==> src/rtl/load_store_unit_if.sv <==
// Data-memory bus between the load/store unit (master) and a multi-cycle memory (slave).
// Latency: none, wires only.
// Backpressure: the master holds mem_req/addr/wdata/we until mem_gnt; read data returns on mem_rvalid.
interface load_store_unit_if #(
  parameter int ADDR_W = 32,
  parameter int DATA_W = 32
);
  logic              mem_req;
  logic              mem_we;
  logic [ADDR_W-1:0] mem_addr;
  logic [DATA_W-1:0] mem_wdata;
  logic              mem_gnt;
  logic              mem_rvalid;
  logic [DATA_W-1:0] mem_rdata;

  modport master (
    output mem_req, mem_we, mem_addr, mem_wdata,
    input  mem_gnt, mem_rvalid, mem_rdata
  );

  modport slave (
    input  mem_req, mem_we, mem_addr, mem_wdata,
    output mem_gnt, mem_rvalid, mem_rdata
  );
endinterface

==> src/rtl/load_store_unit.sv <==
// Load/store initiator: one datapath op at a time onto a req/gnt + rvalid memory bus.
// Latency: store 3, load 4, no-mem/error 2 cycles from cpu_valid to done (no wait states).
// Backpressure: busy stalls the datapath; waits on mem_gnt / mem_rvalid, aborts with err at TIMEOUT.
module load_store_unit #(
  parameter int ADDR_W  = 32,
  parameter int DATA_W  = 32,
  parameter int TIMEOUT = 64
) (
  input  logic              clk,
  input  logic              rst_n,
  input  logic              cpu_valid,
  input  logic              MemRead,
  input  logic              MemWrite,
  input  logic              MemtoReg,
  input  logic [ADDR_W-1:0] alu_result,
  input  logic [DATA_W-1:0] write_data,
  output logic              busy,
  output logic              done,
  output logic              err,
  output logic [DATA_W-1:0] memtoreg_out,
  load_store_unit_if.master mem
);

  localparam logic [1:0] S_IDLE = 2'd0;
  localparam logic [1:0] S_REQ  = 2'd1;
  localparam logic [1:0] S_RESP = 2'd2;
  localparam logic [1:0] S_DONE = 2'd3;

  // Counter only needs to reach TIMEOUT-1; the abort decision is taken on the
  // cycle whose increment would land there, so REQ+RESP lasts at most TIMEOUT-1 cycles.
  localparam int             CNT_W    = $clog2(TIMEOUT + 1);
  localparam logic [CNT_W-1:0] CNT_LAST = CNT_W'(TIMEOUT - 2);

  logic [1:0]        state, state_nxt;
  logic [CNT_W-1:0]  cnt;
  logic [ADDR_W-1:0] addr_q;
  logic [DATA_W-1:0] wdata_q;
  logic              we_q;
  logic              m2r_q;
  logic              err_q, err_nxt;
  logic [DATA_W-1:0] wb_q, wb_nxt;
  logic              wb_upd;
  logic              timeout_hit;
  logic              bad_op;

  assign timeout_hit = (cnt == CNT_LAST);
  // Both strobes, or a memory access that is not word aligned, never reaches the bus.
  assign bad_op = (MemRead & MemWrite) | ((MemRead | MemWrite) & (alu_result[1:0] != 2'b00));

  // Next state, completion status and writeback value for the DONE entry.
  always_comb begin
    state_nxt = state;
    err_nxt   = 1'b0;
    wb_upd    = 1'b0;
    wb_nxt    = wb_q;
    case (state)
      S_IDLE: begin
        if (cpu_valid) begin
          if (bad_op) begin
            state_nxt = S_DONE;
            err_nxt   = 1'b1;
          end else if (!MemRead && !MemWrite) begin
            state_nxt = S_DONE;
            wb_upd    = 1'b1;
            wb_nxt    = DATA_W'(alu_result);
          end else begin
            state_nxt = S_REQ;
          end
        end
      end
      S_REQ: begin
        // A grant on the limit cycle still completes normally.
        if (mem.mem_gnt) begin
          if (we_q) begin
            state_nxt = S_DONE;
            wb_upd    = 1'b1;
            wb_nxt    = DATA_W'(addr_q);
          end else begin
            state_nxt = S_RESP;
          end
        end else if (timeout_hit) begin
          state_nxt = S_DONE;
          err_nxt   = 1'b1;
        end
      end
      S_RESP: begin
        if (mem.mem_rvalid) begin
          state_nxt = S_DONE;
          wb_upd    = 1'b1;
          wb_nxt    = m2r_q ? mem.mem_rdata : DATA_W'(addr_q);
        end else if (timeout_hit) begin
          state_nxt = S_DONE;
          err_nxt   = 1'b1;
        end
      end
      default: begin
        state_nxt = S_IDLE;
      end
    endcase
  end

  // State register, cycle budget counter and completion flags.
  always_ff @(posedge clk or negedge rst_n) begin
    if (!rst_n) begin
      state <= S_IDLE;
      cnt   <= '0;
      err_q <= 1'b0;
      wb_q  <= '0;
    end else begin
      state <= state_nxt;
      err_q <= err_nxt;
      if (wb_upd) begin
        wb_q <= wb_nxt;
      end
      if ((state == S_REQ) || (state == S_RESP)) begin
        cnt <= cnt + 1'b1;
      end else begin
        cnt <= '0;
      end
    end
  end

  // Operation latches: captured once at acceptance, held for the whole access.
  always_ff @(posedge clk or negedge rst_n) begin
    if (!rst_n) begin
      addr_q  <= '0;
      wdata_q <= '0;
      we_q    <= 1'b0;
      m2r_q   <= 1'b0;
    end else if ((state == S_IDLE) && cpu_valid) begin
      addr_q  <= alu_result;
      wdata_q <= write_data;
      we_q    <= MemWrite;
      m2r_q   <= MemtoReg;
    end
  end

  // Decoded from state so reset removes mem_req and busy without waiting for a clock.
  assign mem.mem_req   = (state == S_REQ);
  assign mem.mem_we    = we_q;
  assign mem.mem_addr  = addr_q;
  assign mem.mem_wdata = wdata_q;

  assign busy         = (state != S_IDLE);
  assign done         = (state == S_DONE);
  assign err          = done & err_q;
  assign memtoreg_out = wb_q;

endmodule
==> src/flat_wrapper.sv <==
// flat-port wrapper written by rule: the top's interface ports become plain ports
module load_store_unit_flat 
#(
  parameter int ADDR_W  = 32,
  parameter int DATA_W  = 32,
  parameter int TIMEOUT = 64
)
  (clk, rst_n, cpu_valid, MemRead, MemWrite, MemtoReg, alu_result, write_data, busy, done, err, memtoreg_out, mem_mem_req, mem_mem_we, mem_mem_addr, mem_mem_wdata, mem_mem_gnt, mem_mem_rvalid, mem_mem_rdata);
  load_store_unit_if #(.ADDR_W(ADDR_W), .DATA_W(DATA_W)) mem_i ();
  input  logic clk;
  input  logic rst_n;
  input  logic cpu_valid;
  input  logic MemRead;
  input  logic MemWrite;
  input  logic MemtoReg;
  input  logic [ADDR_W-1:0] alu_result;
  input  logic [DATA_W-1:0] write_data;
  output logic busy;
  output logic done;
  output logic err;
  output logic [DATA_W-1:0] memtoreg_out;
  output wire logic [$bits(mem_i.mem_req)-1:0] mem_mem_req;
  output wire logic [$bits(mem_i.mem_we)-1:0] mem_mem_we;
  output wire logic [$bits(mem_i.mem_addr)-1:0] mem_mem_addr;
  output wire logic [$bits(mem_i.mem_wdata)-1:0] mem_mem_wdata;
  input wire logic [$bits(mem_i.mem_gnt)-1:0] mem_mem_gnt;
  input wire logic [$bits(mem_i.mem_rvalid)-1:0] mem_mem_rvalid;
  input wire logic [$bits(mem_i.mem_rdata)-1:0] mem_mem_rdata;
  assign mem_mem_req = mem_i.mem_req;
  assign mem_mem_we = mem_i.mem_we;
  assign mem_mem_addr = mem_i.mem_addr;
  assign mem_mem_wdata = mem_i.mem_wdata;
  assign mem_i.mem_gnt = mem_mem_gnt;
  assign mem_i.mem_rvalid = mem_mem_rvalid;
  assign mem_i.mem_rdata = mem_mem_rdata;
  load_store_unit #(.ADDR_W(ADDR_W), .DATA_W(DATA_W), .TIMEOUT(TIMEOUT)) u_core (.clk(clk), .rst_n(rst_n), .cpu_valid(cpu_valid), .MemRead(MemRead), .MemWrite(MemWrite), .MemtoReg(MemtoReg), .alu_result(alu_result), .write_data(write_data), .busy(busy), .done(done), .err(err), .memtoreg_out(memtoreg_out), .mem(mem_i));
endmodule
==> config.mk <==
export PLATFORM = asap7
export DESIGN_NAME = load_store_unit_flat
export DESIGN_NICKNAME = d
export VERILOG_FILES = /design/src/rtl/load_store_unit_if.sv /design/src/rtl/load_store_unit.sv /design/src/flat_wrapper.sv
export SDC_FILE = /design/constraint.sdc
export NUM_CORES = 1
export LEC_CHECK = 0
export ABC_AREA = 1
export BUFFER_PORTS_ARGS = -buffer_cell BUFx2_ASAP7_75t_R
export CAP_MARGIN = 30
export CELL_PAD_IN_SITES_DETAIL_PLACEMENT = 1
export CELL_PAD_IN_SITES_GLOBAL_PLACEMENT = 1
export CORE_MARGIN = 1.2
export CORE_UTILIZATION = 38
export CORNER = TC
export DETAILED_ROUTE_END_ITERATION = 16
export PLACE_DENSITY_LB_ADDON = 0.12
export SLEW_MARGIN = 30
export SYNTH_ARGS = -nofsm -noshare
export SYNTH_HDL_FRONTEND = slang
export SYNTH_SLANG_ARGS = --single-unit
export TNS_END_PERCENT = 5
==> constraint.sdc <==
# times in ps, capacitances in fF
create_clock -name clk -period 340 [get_ports clk]
set_input_delay 51 -clock clk [delete_from_list [all_inputs] [get_ports clk]]
set_output_delay 51 -clock clk [all_outputs]
set_load 10 [all_outputs]
==> run metrics, run 1 <==
H-tree levels=3; post-synth top area share=between 40% and 50%; Hold Path Class=in2reg; Routed Antenna Nets=0; flip-flop and latch count after synthesis=108; clock network power share=between 7 and 8%; RSZ-0062 raised after global routing=no; Peak VDD IR=around 0.0075 V; layout cell share with drive strength beyond 1=between 30 and 40%; drt via density=slightly above 6; Flop pwr share=roughly 25%; die height=between 15 and 20 µm; Top FF cell, synth=DFFASRHQNx1; M2 wire length=approximately 920 µm; root buffer cell=BUFx4; Max-Slew Margin vs Limit=a little under half; Crit-path slowest cell=DFFASRHQNx1; cell taking the most area after synthesis=DFFASRHQNx1; WL M4=approximately 170 µm; diode count=0; GP Congestion=about 0.52; first-pass GRT wire length=3.58 mm; Slew @ Worst Pin=about 170 ps; Fill cells=between 1500 and 2000; largest net degree at the start of global routing=134; Vias=7025; max incr delay on CP=between 70 and 80 ps; Worst-Skew Late Latency=68 ps; Area Overhead vs Synth=30.4%; PortBufs=roughly 200; Final Hold Violating Endpoints=0; crit path launch type=register; Sink Count=108; ys async rst share=between 90% and 100%; Clock transition at path regs=slightly above 30 ps; drt first pass iters=4; # setup viols final=0; Power Density=24400 nW/µm²; I/O pin cnt=around 210; Setup WS post-layout=between 15 and 20 ps; commonest non-fill, non-tap cell in the layout=BUFx2; CP max FO=67; f_max=just over 3000 MHz; switching share of power=a little under three fifths; Worst EP arrival=approximately 390 ps; mapped cell area=~93 µm²; sequential area share after synthesis=about 44%; combinational power share=about two thirds; Yosys Warn Count=1; Placeable Area=between 200 and 250 µm²; internal power=1.30 mW; CTS tree=done; crit path capture type=register; Final HPWL DP=about 1.7 mm; initial core utilization=between 30% and 40%; detailed router's first-iteration violation count=62; # DRC=0; Setup TNS Final=0 ps; Period minus WS final=between 300 and 400 ps; Post-Synthesis Cells=674; syn_area_per_cell=around 0.14 µm²; vias in the first global route=7002; NetSw=1.67 mW; fin crit share=95.2%; Layout Skew=just under 5 ps; Total Routing Usage GR=approximately 8.6%; CP Cell Sequence=AND3x1 > BUFx12 > BUFx24 > NOR2x1 > AO21x1; Area contributors post-synth=DFFASRHQNx1 (44%), NAND3x1 (11%), NOR2x1 (10%); Setup WS pre-CTS=about 44 ps; most frequent cells in the layout=BUFx2 (265), NOR2x1 (111), DFFASRHQNx1 (108), TIEHIx1 (108), INVx1 (107); WL final=about 2.3 mm; Worst Path Required=~400 ps; run status=completed; Final Max Slew Viols=0; total gr overflow=0; kind of critical path=reg2reg; maximum capacitance violations=0; WL per Instance=around 2 µm; Synth cell types=26; leakage=a little under 80 nW; Rows=57; Longest Clk Path Bufs=2; Die Wd=between 15 and 20 µm; Num CTS Buffers=9; die area=326 µm²; Total Nets Final=between 1000 and 1500; M3 Routed Length=roughly 1.1 mm
## worst max-delay path: cells and delay by family, from the launching register on
family	cells	cell delay [ps]
buf+inv	2	78
simple gates	2	74
flops	1	74
compound gates	1	27
## synthesized netlist by cell type, types with 2 or more instances
library cell and number:
AOI21x1 36, INVx1 108, NAND3x1 64, NAND2x1 74
BUFx3 8, OAI21x1 36, NOR2x2 2, AO21x1 71
OA21x2 2, DFFASRHQNx1 108, BUFx6f 3, BUFx12f 3
AND3x1 4, NOR2x1 111, NAND2x2 2, AND2x2 6
BUFx2 27
## cell families after synthesis
group	synth area share [%]
AO/OA/AOI/OAI	16.2
XOR/XNOR	0.172
buffers and inverters	9.60
flip-flops	43.9
other	0.0469
AND/OR/NAND/NOR	30.1
## state kept, by name, indices dropped and copies added, names as in the netlist
register              count
u_core.mem.mem_addr      32
u_core.err_q              1
u_core.mem.mem_we         1
u_core.state              2
u_core.mem.mem_wdata     32
u_core.m2r_q              1
u_core.cnt                7
u_core.memtoreg_out      32
## routing by layer
metal | share of wire (%) | track usage (%)
M6 | 0 | 0
M2 | 39 | 19.2
M4 | 7.4 | 2.45
M5 | 5.0 | 3.15
M3 | 48 | 17.4
M7 | 0 | 0
## what timing repair did
action | 4_1_cts | 5_1_grt
hold endpoints to repair | 67 | 6
gates resized for setup | 0 | 1
setup endpoints to repair | 0 | 21
setup buffers | 0 | 4
hold buffers | 56 | 6
## area by class of cell
cell class,count,area (µm²),share of cell area (%)
Tie cell,108,4.72,3.88
Multi-Input combinational cell,412,43.3,35.6
Clock buffer,12,1.50,1.23
Sequential cell,108,40.9,33.7
Clock inverter,4,0.350,0.288
Inverter,111,4.96,4.08
Tap cell,114,3.32,2.73
Timing Repair Buffer,290,22.5,18.5
## power by group through the flow
stage / sequential, mW / combinational, mW / clock, mW
floorplan: 0.737 / 1.67 / 0
global placement: 0.761 / 1.98 / 0
detailed placement: 0.762 / 1.99 / 0
CTS: 0.750 / 2.00 / 0.222
global route: 0.756 / 2.10 / 0.233
finish: 0.743 / 2.01 / 0.218
## worst paths after layout
kind,depth (start not counted),slack (ps),end,from
min in group asynchronous,3,15,u_core.memtoreg_out[12],rst_n
max in group asynchronous,3,282,u_core.mem.mem_wdata[11],rst_n
hold / removal,2,5,u_core.mem.mem_addr[12],alu_result[12]
setup reg to reg,5,16,u_core.mem.mem_addr[6],u_core.state[1]
hold reg to reg,1,67,u_core.cnt[6],u_core.cnt[6]
setup / recovery,5,16,u_core.mem.mem_addr[6],u_core.state[1]
## metrics by stage
step                      util (%)  hold WS [ps]  cells  instance area [µm²]  power, mW
after global routing          50.6          1.02   1159                  122       3.09
after CTS                     50.1         0.370   1147                  120       2.97
final                         50.6          4.59   1159                  122       2.97
after detailed placement      47.6          54.5   1075                  114       2.75
after global placement        47.6          53.9   1075                  114       2.74
after floorplan                  -          29.8    781                 98.0       2.41
Note: power is estimated with default switching activity, not from simulation.
==> inputs of run 2 (changes only) <==
--- a/config.mk
+++ b/config.mk
@@ -7,13 +7,14 @@
 export LEC_CHECK = 0
 export ABC_AREA = 1
 export BUFFER_PORTS_ARGS = -buffer_cell BUFx2_ASAP7_75t_R
-export CAP_MARGIN = 30
+export CAP_MARGIN = 20
 export CELL_PAD_IN_SITES_DETAIL_PLACEMENT = 1
 export CELL_PAD_IN_SITES_GLOBAL_PLACEMENT = 1
 export CORE_MARGIN = 1.2
 export CORE_UTILIZATION = 38
 export CORNER = TC
 export DETAILED_ROUTE_END_ITERATION = 16
+export MAX_ROUTING_LAYER = M5
 export PLACE_DENSITY_LB_ADDON = 0.12
 export SLEW_MARGIN = 30
 export SYNTH_ARGS = -nofsm -noshare
==> run 2 against run 1 <==
Clock skew rose by 1.5 ps. Cell count fell by 0.52%. Setup slack improved by 10 ps. Flip-flop and latch count did not move. Cell area fell by 0.77%. Register-to-register slack improved by 12 ps. Fmax rose by 3.3%. Count of clock-buffer cells in the layout fell by 1. Clock power barely moved. Via count fell by 0.65%.
==> run metrics, run 2 (same netlist as run 1, synthesis figures left out) <==
run status=completed (unchanged); Routed Antenna Nets=0 (unchanged); CP Cell Sequence=AND2x2 > INVx1 > BUFx2 (was AND3x1 > BUFx12 > BUFx24 > NOR2x1 > AO21x1); drt via density=6.05 (was 6.06); Worst Path Required=289 ps (was 402 ps); Final Hold Violating Endpoints=0 (unchanged); RSZ-0062 raised after global routing=no (unchanged); Vias=6979 (was 7025); die height=18.1 µm (unchanged); Area Overhead vs Synth=29.4% (was 30.4%); Layout Skew=6.33 ps (was 4.80 ps); Final HPWL DP=1.67 mm (about the same); Crit-path slowest cell=DFFASRHQNx1 (unchanged); Hold Path Class=in2reg (unchanged); maximum capacitance violations=0 (unchanged); I/O pin cnt=205 (unchanged); H-tree levels=3 (unchanged); # setup viols final=0 (unchanged); Total Nets Final=1138 (was 1144); initial core utilization=38.8% (unchanged); detailed router's first-iteration violation count=103 (was 62); root buffer cell=BUFx4 (unchanged); leakage=75.3 nW (was 77.0 nW); Clock transition at path regs=32 ps (was 31 ps); Design Power=2.95 mW (was 2.97 mW); Peak VDD IR=0.00781 V (was 0.00755 V); Power Density=24400 nW/µm² (about the same); Die Wd=18.1 µm (unchanged); crit path launch type=register (unchanged); crit path capture type=primary output (was register); vias in the first global route=7083 (was 7002); Sink Count=108 (unchanged); largest net degree at the start of global routing=134 (unchanged); Worst EP arrival=262 ps (was 385 ps); Num CTS Buffers=9 (unchanged); f_max=3190 MHz (was 3090 MHz); total gr overflow=0 (unchanged); Slew @ Worst Pin=202 ps (was 169 ps); Max-Slew Margin vs Limit=36.8% (was 47.2%); PortBufs=204 (unchanged); peak-usage layer in the global routing report=M2 (unchanged); CTS tree=done (unchanged); fin crit share=92.2% (was 95.2%); Total Routing Usage GR=11.1% (was 8.62%); CTS Hold Bufs=55 (was 56); most frequent cells in the layout=BUFx2 (265), NOR2x1 (111), DFFASRHQNx1 (108), TIEHIx1 (108), INVx1 (107) (unchanged); WL per Instance=1.98 µm (was 2.00 µm); GP Congestion=0.568 (was 0.522); first-pass GRT wire length=3.56 mm (was 3.58 mm); Global Route M4 Usage=2.49% (was 2.45%); Setup TNS Final=0 ps (unchanged); Worst-Skew Late Latency=69 ps (was 68 ps); Rows=57 (unchanged); commonest non-fill, non-tap cell in the layout=BUFx2 (unchanged); diode count=0 (unchanged); Hold WS=3.54 ps (was 4.59 ps); kind of critical path=reg2out (was reg2reg); die area=326 µm² (unchanged); M3 usage=17.0% (was 17.4%); # Post-CTS Setup Buffers=0 (unchanged); CP max FO=7 (was 67); Period minus WS final=313 ps (was 324 ps); Final Max Slew Viols=0 (unchanged); Placeable Area=240 µm² (unchanged); M2 Track Usage GR=19.1% (was 19.2%); Longest Clk Path Bufs=2 (unchanged); max incr delay on CP=97 ps (was 74 ps); CTS-repair resized insts=0 (unchanged); layout cell share with drive strength beyond 1=30.5% (was 30.9%); drt first pass iters=3 (was 4); # DRC=0 (unchanged); WL final=2.28 mm (was 2.32 mm)
## run 2: cell types whose count changed in the layout (fill, tap and decap cells not counted)
cell and change:
INVx4 -2, INVx5 +1, BUFx12 -1, BUFx8 -1, INVx6 +2, BUFx4 -1
BUFx10 +1, BUFx3 -4, BUFx24 -1
## run 2: area by class of cell
class	instances	area [µm²]
fill	1755	119
tap	114	3.32
timing repair buffer	284	21.6
clock buffer	11	1.33
multi-input combinational	412	43.3
inverter	111	4.96
sequential	108	40.9
tie	108	4.72
clock inverter	5	0.510
## run 2: final timing paths
kind                       depth (start not counted)       startpoint  slack [ps]                  endpoint
setup reg to reg                                   4  u_core.state[0]          28  u_core.mem.mem_wdata[31]
max in group asynchronous                          3            rst_n         280   u_core.mem.mem_wdata[5]
min in group asynchronous                          3            rst_n          15             u_core.cnt[4]
hold reg to reg                                    1    u_core.cnt[6]          67             u_core.cnt[6]
hold / removal                                     2    alu_result[9]           4    u_core.mem.mem_addr[9]
setup / recovery                                   3  u_core.state[0]          27                      busy
## run 2: per-layer routing
metal,up-vias,routed length (µm)
M1,2701,-
M2,3805,908
M7,-,0
M5,0,132
M3,343,1080
M4,130,160
M6,0,0
## run 2: where the power goes
group / switching (mW) / internal [mW] / leakage (nW) / total, mW
clock network: 0.136 / 0.0821 / 2.33 / 0.218
logic: 1.40 / 0.585 / 54.9 / 1.98
registers: 0.140 / 0.607 / 18.1 / 0.748
total: 1.67 / 1.27 / 75.3 / 2.95
## run 2: worst max-delay path: cells and delay by family, from the launching register on
family                 cells  cell delay [ps]
flip-flops                 1               97
buffers and inverters      2               55
AND/OR/NAND/NOR            1               40
## run 2: stage by stage
stage	area, µm²	cells	worst slack, ps	util [%]
after global placement	114	1075	46.5	47.6
after floorplan	98.0	781	61.8	-
after CTS	120	1146	23.2	50.0
final	121	1153	26.7	50.3
after detailed placement	114	1075	40.7	47.6
after global routing	121	1153	15.4	50.3
==> inputs of run 3 (changes only) <==
--- a/config.mk
+++ b/config.mk
@@ -15,7 +15,7 @@
 export CORNER = TC
 export DETAILED_ROUTE_END_ITERATION = 16
 export MAX_ROUTING_LAYER = M5
-export PLACE_DENSITY_LB_ADDON = 0.12
+export PLACE_DENSITY = 0.75
 export SLEW_MARGIN = 30
 export SYNTH_ARGS = -nofsm -noshare
 export SYNTH_HDL_FRONTEND = slang
==> run 3 against run 2 <==
Core utilization grew 0.87 points. Clock power about the same. Fmax decreased by 2.8%. Clock skew fell by 0.36 ps. Wire length is 2.5% higher. Critical path type is now reg2reg. Critical endpoint is now u_core.mem.mem_addr[25]. Highest routed layer unchanged.
==> run metrics, run 3 (same netlist as run 1, synthesis figures left out) <==
Worst Setup SP=u_core.state[0] (unchanged); Period minus WS final=322 ps (was 313 ps); Worst R2R Start=u_core.state[0] (unchanged); maximum capacitance violations=0 (unchanged); Worst Path Required=392 ps (was 289 ps); drt via density=6.00 (was 6.05); Area Overhead vs Synth=31.6% (was 29.4%); GP Congestion=0.569 (was 0.568); drt first pass iters=4 (was 3); fin crit share=94.8% (was 92.2%); # setup viols final=0 (unchanged); Total Nets Final=1146 (was 1138); Longest Clk Path Bufs=2 (unchanged); f_max=3100 MHz (was 3190 MHz); commonest non-fill, non-tap cell in the layout=BUFx2 (unchanged); CP max FO=67 (was 7); Sink Count=108 (unchanged); Power Density=24100 nW/µm² (was 24400 nW/µm²); internal power=1.29 mW (was 1.27 mW); die area=326 µm² (unchanged); crit path capture type=register (was primary output); Flop pwr share=25.1% (was 25.4%); crit path launch type=register (unchanged); Setup TNS Final=0 ps (unchanged); Num CTS Buffers=9 (unchanged); RSZ-0062 raised after global routing=no (unchanged); switching share of power=56.6% (was 56.8%); combinational power share=67.5% (was 67.3%); run status=completed (unchanged); diode count=0 (unchanged); Rows=57 (unchanged); initial core utilization=38.8% (unchanged); Worst EP arrival=374 ps (was 262 ps); detailed router's first-iteration violation count=126 (was 103); H-tree levels=3 (unchanged); Final Max Slew Viols=0 (unchanged); min-delay src=alu_result[6] (was alu_result[9]); # DRC=0 (unchanged); I/O pin cnt=205 (unchanged); NetSw=1.68 mW (was 1.67 mW); Vias=6971 (was 6979); Peak VDD IR=0.00699 V (was 0.00781 V); total gr overflow=0 (unchanged); Hold Path Class=in2reg (unchanged); most frequent cells in the layout=BUFx2 (269), NOR2x1 (111), DFFASRHQNx1 (108), TIEHIx1 (108), INVx1 (107) (was BUFx2 (265), NOR2x1 (111), DFFASRHQNx1 (108), TIEHIx1 (108), INVx1 (107)); PortBufs=204 (unchanged); die height=18.1 µm (unchanged); kind of critical path=reg2reg (was reg2out); Routed Antenna Nets=0 (unchanged); Clock transition at path regs=32 ps (about the same); Total Routing Usage GR=11.2% (was 11.1%); Final HPWL DP=1.64 mm (was 1.67 mm); Final Hold Violating Endpoints=0 (unchanged); Layout Skew=5.97 ps (was 6.33 ps); Max-Slew Margin vs Limit=55.0% (was 36.8%); layout cell share with drive strength beyond 1=31.0% (was 30.5%); Worst-Skew Late Latency=69 ps (about the same); WL per Instance=2.02 µm (was 1.98 µm); root buffer cell=BUFx4 (unchanged); final core occ=51.1% (was 50.3%); leakage=78.8 nW (was 75.3 nW); Slew @ Worst Pin=144 ps (was 202 ps); Fill cells=1746 (was 1755); vias in the first global route=7009 (was 7083); Die Wd=18.1 µm (unchanged); clock network power share=7.4% (about the same); first-pass GRT wire length=3.57 mm (was 3.56 mm); largest net degree at the start of global routing=134 (unchanged); Placeable Area=240 µm² (unchanged); CTS tree=done (unchanged); WL final=2.34 mm (was 2.28 mm)
## run 3: changes by cell type in the layout (fill, tap and decap cells not counted), moves of 2 or more
cell / previous run / this run
BUFx2: 265 / 269
BUFx24: 0 / 4
BUFx3: 10 / 12
BUFx6f: 8 / 6
## run 3: final cells by class
| class | count | area [µm²] | area share (%) |
|---|---|---|---|
| Timing Repair Buffer | 292 | 23.5 | 19.1 |
| Clock inverter | 5 | 0.714 | 0.582 |
| Tap cell | 114 | 3.32 | 2.71 |
| Clock buffer | 11 | 1.30 | 1.06 |
| Sequential cell | 108 | 40.9 | 33.3 |
| Multi-Input combinational cell | 412 | 43.3 | 35.3 |
| Inverter | 111 | 4.96 | 4.04 |
| Tie cell | 108 | 4.72 | 3.85 |
## run 3: path summary, 6_finish.rpt
check / to / slack [ps] / cells after the start
max: u_core.mem.mem_addr[25] / 18 / 5
max reg2reg: u_core.mem.mem_addr[25] / 18 / 5
max in group asynchronous: u_core.memtoreg_out[30] / 255 / 5
min reg2reg: u_core.cnt[6] / 67 / 1
min in group asynchronous: u_core.mem.mem_addr[9] / 13 / 4
min: u_core.mem.mem_addr[6] / 4 / 2
## run 3: power groups by stage
stage / Combinational (mW) / Sequential, mW / Clock, mW
global route: 2.09 / 0.757 / 0.230
global placement: 1.96 / 0.762 / 0
floorplan: 1.67 / 0.737 / 0
detailed placement: 1.97 / 0.764 / 0
CTS: 1.99 / 0.753 / 0.222
finish: 2.00 / 0.744 / 0.218
## run 3: worst max-delay path: stages, from the launching register on
cell and delay (ps):
DFFASRHQNx1 77, AND3x1 39, BUFx24 39, BUFx24 50, NOR2x1 22, AO21x1 20
## run 3: what timing repair did
| action | in CTS | in global routing |
|---|---|---|
| endpoints found under the setup margin | 0 | 21 |
| hold buffers | 61 | 5 |
| hold endpoints to repair | 59 | 5 |
| setup buffers | 0 | 3 |
| gates resized for setup | 0 | 0 |
## run 3: per-stage QoR
step	cells	hold WS, ps	power (mW)	area [µm²]	setup WS [ps]
final	1161	3.70	2.96	123	17.6
after global placement	1073	42.3	2.72	114	47.7
after detailed placement	1073	42.3	2.74	114	41.7
after CTS	1150	0.156	2.96	121	22.1
after floorplan	781	29.8	2.41	98.0	61.8
after global routing	1161	0.210	3.07	123	4.55
## run 3: layer usage
layer  GRT usage [%]  wire length [µm]  vias up
M1                 -                 -     2717
M3              17.5              1140      339
M4              3.13               199      128
M6                 -                 0        0
M5              3.25               131        0
M7                 -                 0        -
M2              18.2               870     3787
